--- config.mk ---
export PLATFORM = asap7
export DESIGN_NAME = apb_master_bridge
export DESIGN_NICKNAME = d
export VERILOG_FILES = /design/src/rtl/apb_master_bridge.sv
export SDC_FILE = /design/constraint.sdc
export NUM_CORES = 1
export LEC_CHECK = 0
export BUFFER_PORTS_ARGS = -buffer_cell BUFx3_ASAP7_75t_R
export CORE_MARGIN = 1.5
export CORE_UTILIZATION = 30
export CORNER = TC
export CTS_CLUSTER_SIZE = 40
export DETAILED_ROUTE_END_ITERATION = 8
export PLACE_DENSITY_LB_ADDON = 0.05
export SETUP_SLACK_MARGIN = 50.0
export SKIP_CTS_REPAIR_TIMING = 1
export SLEW_MARGIN = 20
export SYNTH_ARGS = -nofsm -noshare
export SYNTH_HDL_FRONTEND = slang
export SYNTH_SLANG_ARGS = --single-unit
--- constraint.sdc ---
# times in ps, capacitances in fF
create_clock -name PCLK -period 490 [get_ports PCLK]
set_input_delay 0 -clock PCLK [delete_from_list [all_inputs] [get_ports PCLK]]
set_output_delay 0 -clock PCLK [all_outputs]
set_load 2 [all_outputs]
--- src/rtl/apb_master_bridge.sv ---
// APB requester bridge: accepts one command on a valid/ready stream, runs a
// single APB transfer (SETUP then ACCESS with wait states and a PREADY
// timeout guard), and returns the result on a valid/ready response stream.
module apb_master_bridge #(
  parameter int ADDR_WIDTH     = 3,
  parameter int DATA_WIDTH     = 8,
  parameter int TIMEOUT_CYCLES = 16
) (
  input  logic                  PCLK,
  input  logic                  PRESET,
  // command stream
  input  logic                  cmd_valid,
  output logic                  cmd_ready,
  input  logic                  cmd_write,
  input  logic [ADDR_WIDTH-1:0] cmd_addr,
  input  logic [DATA_WIDTH-1:0] cmd_wdata,
  // response stream
  output logic                  rsp_valid,
  input  logic                  rsp_ready,
  output logic [DATA_WIDTH-1:0] rsp_rdata,
  output logic                  rsp_err,
  output logic                  rsp_timeout,
  output logic                  busy,
  // APB requester
  output logic                  PSEL,
  output logic                  PENABLE,
  output logic [ADDR_WIDTH-1:0] PADDR,
  output logic                  PWRITE,
  output logic [DATA_WIDTH-1:0] PWDATA,
  input  logic [DATA_WIDTH-1:0] PRDATA,
  input  logic                  PREADY,
  input  logic                  PSLVERR
);

  typedef enum logic [1:0] {
    IDLE   = 2'd0,
    SETUP  = 2'd1,
    ACCESS = 2'd2
  } state_t;

  // Counter compare value; only meaningful when the guard is enabled.
  localparam logic [7:0] TIMEOUT_LAST = 8'(TIMEOUT_CYCLES - 1);
  localparam bit         TIMEOUT_EN   = (TIMEOUT_CYCLES != 0);

  state_t     state;
  logic [7:0] timeout_cnt;
  logic       timeout_hit;

  // Abort condition for the current ACCESS cycle (PREADY is checked first).
  assign timeout_hit = TIMEOUT_EN && (timeout_cnt == TIMEOUT_LAST);

  // Handshake/status views of the state register.
  assign cmd_ready = (state == IDLE) && !rsp_valid;
  assign busy      = (state == SETUP) || (state == ACCESS);

  // Transfer sequencer with registered APB and response outputs.
  always_ff @(posedge PCLK or posedge PRESET) begin
    if (PRESET) begin
      state       <= IDLE;
      timeout_cnt <= '0;
      PSEL        <= 1'b0;
      PENABLE     <= 1'b0;
      PADDR       <= '0;
      PWRITE      <= 1'b0;
      PWDATA      <= '0;
      rsp_valid   <= 1'b0;
      rsp_rdata   <= '0;
      rsp_err     <= 1'b0;
      rsp_timeout <= 1'b0;
    end else begin
      // NOTE: non-blocking assignments throughout, so every branch below sees
      // the pre-edge values and the later completion assignment wins cleanly.
      if (rsp_valid && rsp_ready) begin
        rsp_valid <= 1'b0;
      end

      case (state)
        IDLE: begin
          PSEL    <= 1'b0;
          PENABLE <= 1'b0;
          if (cmd_valid && cmd_ready) begin
            PADDR       <= cmd_addr;
            PWRITE      <= cmd_write;
            PWDATA      <= cmd_wdata;
            PSEL        <= 1'b1;
            timeout_cnt <= '0;
            state       <= SETUP;
          end
        end

        SETUP: begin
          PENABLE <= 1'b1;
          state   <= ACCESS;
        end

        ACCESS: begin
          if (PREADY) begin
            rsp_valid   <= 1'b1;
            rsp_rdata   <= PWRITE ? '0 : PRDATA;
            rsp_err     <= PSLVERR;
            rsp_timeout <= 1'b0;
            PSEL        <= 1'b0;
            PENABLE     <= 1'b0;
            state       <= IDLE;
          end else if (timeout_hit) begin
            rsp_valid   <= 1'b1;
            rsp_rdata   <= '0;
            rsp_err     <= 1'b1;
            rsp_timeout <= 1'b1;
            PSEL        <= 1'b0;
            PENABLE     <= 1'b0;
            state       <= IDLE;
          end else if (timeout_cnt != 8'hFF) begin
            // Saturate rather than wrap when the guard is disabled.
            timeout_cnt <= timeout_cnt + 8'd1;
          end
        end

        default: begin
          PSEL    <= 1'b0;
          PENABLE <= 1'b0;
          state   <= IDLE;
        end
      endcase
    end
  end

endmodule
==> results of run 1 <==
## through the flow
stage	worst slack [ps]	util [%]	instance area [sq um]	hold slack (ps)
2_1_floorplan	206	-	26.6	-3.23
3_3_place_gp	184	40.0	32.5	13.0
3_5_place_dp	183	40.0	32.5	12.5
4_1_cts	177	40.9	33.2	-53.7
5_1_grt	162	45.5	37.0	1.48
6_report	178	45.5	37.0	0.974
## cells by family (layout without fill, tap and decap cells)
group | after synthesis | after routing | synth area share (%)
and+or+nand+nor | 47 | 47 | 18.2
buffers and inverters | 47 | 152 | 9.52
AOI/OAI and AO/OA | 43 | 43 | 19.3
DFF | 35 | 35 | 52.8
other | 1 | 35 | 0.174
## where the power goes
group	switching [uW]	internal (uW)	leakage [uW]
clock	29.7	21.9	0.000819
combinational	97.9	103	0.0198
sequential	20.4	125	0.00584
total	148	250	0.0265
## path summary, 6_finish.rpt
path	start	endpoint	slack [ps]
min in group asynchronous	PRESET	rsp_rdata[4]	9
hold / removal	PREADY	rsp_err	1
hold reg to reg	rsp_err	rsp_err	56
setup reg to reg	rsp_valid	timeout_cnt[3]	178
setup / recovery	rsp_valid	timeout_cnt[3]	178
max in group asynchronous	PRESET	timeout_cnt[4]	444
## metal layers
metal / vias to the layer above / track usage [%] / wire, um
M1: 804 / - / -
M2: 1122 / 10.1 / 231
M3: 82 / 8.44 / 260
M4: 32 / 2.35 / 42
M5: 0 / 1.65 / 36
M6: 0 / 0 / 0
M7: - / 0 / 0
## final cells by class
| type | count | share of cell area [%] |
|---|---|---|
| timing repair buffer | 106 | 23.0 |
| sequential | 35 | 35.8 |
| clock inverter | 1 | 0.236 |
| tap | 66 | 5.20 |
| tie | 35 | 4.13 |
| clock buffer | 7 | 1.73 |
| inverter | 38 | 4.49 |
| multi-input combinational | 90 | 25.4 |
## tightest hold or removal path: stages
cell	delay [ps]
BUFx2	13
BUFx3	24
AND3x1	28
AOI21x1	8
## sequential cells by signal, summed over array words and instances, names as in the netlist
| signal | cells |
|---|---|
| PWDATA | 8 |
| rsp_rdata | 8 |
| timeout_cnt | 8 |
| PADDR | 3 |
| state | 2 |
| PENABLE | 1 |
| PSEL | 1 |
| PWRITE | 1 |
| rsp_err | 1 |
| rsp_timeout | 1 |
| rsp_valid | 1 |
## layout by cell type, fill, tap and decap left out, drive strengths merged
master,netlist,routed
BUF,9,113
INV,38,39
DFFASRHQN,35,35
TIEHI,1,35
OA21,13,13
OR2,13,13
AO21,12,12
NAND2,10,10
AND4,9,9
OAI21,5,5
AND3,5,5
OA211,4,4
OR4,2,2
OR5,2,2
NOR3,2,2
OAI22,2,2
OR3,2,2
AOI22,2,2
AOI21,2,2
AND2,1,1
OA31,1,1
AO31,1,1
AO221,1,1
NAND3,1,1
==> results_dict.tcl, run 1 <==
set metrics [dict create \
    outcome "complete, no violations" \
    drt_wl_total_um 570 \
    crit_path_max_incr_delay_ps 75 \
    num_vias 2040 \
    first_iter_violations 37 \
    max_freq_ghz 3.21 \
    setup_viol 0 \
    dieArea_sq_um 148 \
    synthTopCellsByCount "38 x INVx1, 35 x DFFASRHQNx1, 13 x OA21x2, 13 x OR2x2, 12 x AO21x1" \
    period_share_pct 63.6 \
    synth_top_area_share_pct 52.8 \
    cts_sinks 35 \
    seq_area_frac_synth_pct 52.8 \
    max-slew-margin-rel_pct 66.4 \
    post-dp-hpwl_um 402 \
    setup.worst_path.start_class "register" \
    ys_ff_latch 35 \
    ys.flop_type "DFFASRHQNx1" \
    die_h_um 12.1 \
    drive_above_1_share_pct 47.4 \
    final_nets 337 \
    yosysUniqueCellTypes 26 \
    grt_pass1_vias 1735 \
    maxCapViolations 0 \
    cp_num_buf_inv 1 \
    hold_path.class "in -> reg" \
    io_buffers 52 \
    placementRows 33 \
    path_class "reg -> reg" \
    yosys.area.top_type "DFFASRHQNx1" \
    grt_max_degree 36 \
    path_max_fanout 15 \
    cts_buffer_depth 2 \
    syn_area_per_cell_sq_um 0.145 \
    grtUsageTotal_pct 4.58 \
    cts_max_level 2 \
    pwr_density_cell_nw_per_um2 10700 \
    rsz0062_at_grt "false" \
    p_leak_uw 0.0265 \
    ant_nets 0 \
    instances_no_fill 378 \
    routedWlPerCell_um 1.51 \
    avgViaCountPerCell 5.40 \
    min_period_ps 312 \
    synth_area_leaders "DFFASRHQNx1 53%, INVx1 6.6%, OA21x2 5.3%" \
    endpoint_kind "register" \
    die_w_um 12.1 \
    area_growth_pct 47.5 \
    yosysMostFrequentCell "INVx1" \
    async_flop_share_pct 100 \
    cts_made_buffers 5 \
    cp.required_ps 522 \
    finClkSkew_ps 6.19 \
    gp_congestion 0.506 \
    start_util_pct 30.9 \
    yosysWarnings 1 \
    rr_worst_depth 6 \
    grt.overflow.total 0 \
    drc 0 \
    total_power_uw 398 \
    cts_root_buffer "BUFx2" \
    hold_viol 0 \
    ir_worst_vdd_v 0.00234 \
    drt-pass1-iter-count 3 \
    seq_area_sq_um 13.3 \
    ioPinCount 53 \
    clk_pin_slew_ps 37 \
    nFillCells 453 \
    tns_ps 0 \
    fp.coreArea_sq_um 81.3 \
    num_antenna_cells 0 \
    worstPathArrival_ps 343 \
    tightest_slew_ps 108 \
    crit_slowest_cell "DFFASRHQNx1" \
    path_cells "AND3x2, NAND2x1, INVx1, AO21x1, OA211x2, OAI22x1" \
    syn_area_sq_um 25.1 \
    whs_path_depth 4 \
    drv_slew 0 \
    synth_cells 173 \
    dp.cells 318 \
    multiInputGateArea_sq_um 9.40 \
    critical_path_depth 6 \
    grt_pass1_wl_um 869 \
    cts_tree "built" \
    crit_family "compound AO/OA/AOI/OAI gates" \
    clk_latency_ps 53 \
]
Power figures use the tool's default switching activity.
==> inputs of run 2 (changes only) <==
==> constraint.sdc (replaced) <==
# times in ps, capacitances in fF
create_clock -name PCLK -period 290 [get_ports PCLK]
set_input_delay 0 -clock PCLK [delete_from_list [all_inputs] [get_ports PCLK]]
set_output_delay 0 -clock PCLK [all_outputs]
set_load 2 [all_outputs]
==> results_dict.tcl, run 2 (synthesis gave the netlist of run 1 again) <==
set metrics [dict create \
    outcome "complete, no violations" \
    drive_above_1_share_pct 50.3 \
    final_area_sq_um 38.2 \
    die_h_um 12.1 \
    ioPinCount 53 \
    p_leak_uw 0.0286 \
    num_antenna_cells 0 \
    tns_ps 0 \
    pwr_density_cell_nw_per_um2 18000 \
    tightest_slew_ps 106 \
    num_vias 2080 \
    grtUsageTotal_pct 4.69 \
    grt_max_degree 36 \
    cts_tree "built" \
    ir_worst_vdd_v 0.00290 \
    dp.cells 327 \
    maxCapViolations 0 \
    cp_common_cell "OR5x1" \
    gp_congestion 0.515 \
    instances_no_fill 390 \
    p_seq_share_pct 35.1 \
    max-slew-margin-rel_pct 66.7 \
    max_freq_ghz 3.75 \
    mostFrequentLayoutCells "66 x BUFx3, 59 x BUFx2, 38 x INVx1" \
    ant_nets 0 \
    area_growth_pct 52.0 \
    hold_viol 0 \
    endpoint_kind "register" \
    crit_slowest_cell "DFFASRHQNx1" \
    hold_path.class "in -> reg" \
    crit_path_max_incr_delay_ps 74 \
    p_int_uw 437 \
    swShare_pct 36.3 \
    hp-start "PREADY" \
    grt.overflow.total 0 \
    placementRows 33 \
    path_max_fanout 5 \
    rsz0062_at_grt "true" \
    clk_latency_ps 51 \
    grt_pass1_vias 1855 \
    netSwitchingPower_uw 249 \
    avgViaCountPerCell 5.33 \
    drt-pass1-iter-count 4 \
    start_util_pct 30.9 \
    worstPathArrival_ps 302 \
    r2r_start "timeout_cnt[0]" \
    cts_sinks 35 \
    crit_family "simple AND/OR/NAND/NOR gates" \
    pwr-share-comb_pct 52.5 \
    setup_viol 0 \
    grt_pass1_wl_um 902 \
    routedWlPerCell_um 1.50 \
    drv_slew 0 \
    post-dp-hpwl_um 413 \
    finClkSkew_ps 4.65 \
    cts_max_level 2 \
    cts_root_buffer "BUFx2" \
    setup.worst_path.start_class "register" \
    cp_num_buf_inv 0 \
    cp.required_ps 326 \
    first_iter_violations 27 \
    final_common_cell "BUFx3" \
    clk_pin_slew_ps 33 \
    top_regs "PWDATA: 8 flops, rsp_rdata: 8 flops, timeout_cnt: 8 flops" \
    cts_buffer_depth 2 \
    die_w_um 12.1 \
    min_period_ps 267 \
    io_buffers 52 \
    drc 0 \
    worstSetupStartpoint "timeout_cnt[0]" \
    placed_area_sq_um 33.3 \
    drt_wl_total_um 585 \
    power_frac_clock_pct 12.4 \
    period_share_pct 91.9 \
    final_nets 349 \
    total_power_uw 686 \
    cts_made_buffers 5 \
    fp.coreArea_sq_um 81.3 \
    path_cells "OR5x1, OR5x1, OA211x2, OAI22x1" \
    dieArea_sq_um 148 \
    path_class "reg -> reg" \
]
==> run 2: path summary, 6_finish.rpt <==
check,endpoint,slack (ps),depth (start not counted)
max,timeout_cnt[4],23,4
min,rsp_timeout,2,4
max reg2reg,timeout_cnt[4],23,4
min reg2reg,PENABLE,56,1
max in group asynchronous,timeout_cnt[3],243,5
min in group asynchronous,rsp_rdata[6],12,5
==> run 2: layout make-up <==
cell class / count / area [sq um]
clock buffer: 8 / 0.714
fill: 474 / 43.2
inverter: 38 / 1.66
multi-input combinational: 90 / 9.49
sequential: 35 / 13.3
tap: 66 / 1.92
tie: 35 / 1.53
timing repair buffer: 118 / 9.56
==> run 2: metal layers <==
layer  GRT usage [%]  wire length (um)  vias to the layer above
M1                 -                 -                      828
M2              9.67               221                     1136
M3              8.87               283                       85
M4              2.86                52                       31
M5              1.68                29                        0
M6                 0                 0                        0
M7                 0                 0                        -
==> run 2: tightest hold or removal path: stages <==
cell and delay (ps):
BUFx2 13, BUFx3 24, BUFx2 24, AOI22x1 9
==> run 2: power by group through the flow <==
stage / sequential, uW / combinational (uW) / clock [uW]
CTS: 243 / 347 / 86.4
finish: 241 / 360 / 84.8
floorplan: 239 / 233 / 0
global placement: 246 / 348 / 0
detailed placement: 247 / 346 / 0
global route: 244 / 383 / 91.0
==> run 2: stage by stage <==
stage / utilization, % / hold WS (ps) / setup slack, ps
after global placement: 41.0 / 11.6 / 17.3
after global routing: 46.9 / -0.561 / 18.2
final: 46.9 / 1.96 / 23.4
after detailed placement: 41.0 / 11.8 / 14.5
after CTS: 41.9 / -51.5 / 18.1
after floorplan: - / -3.23 / 17.1
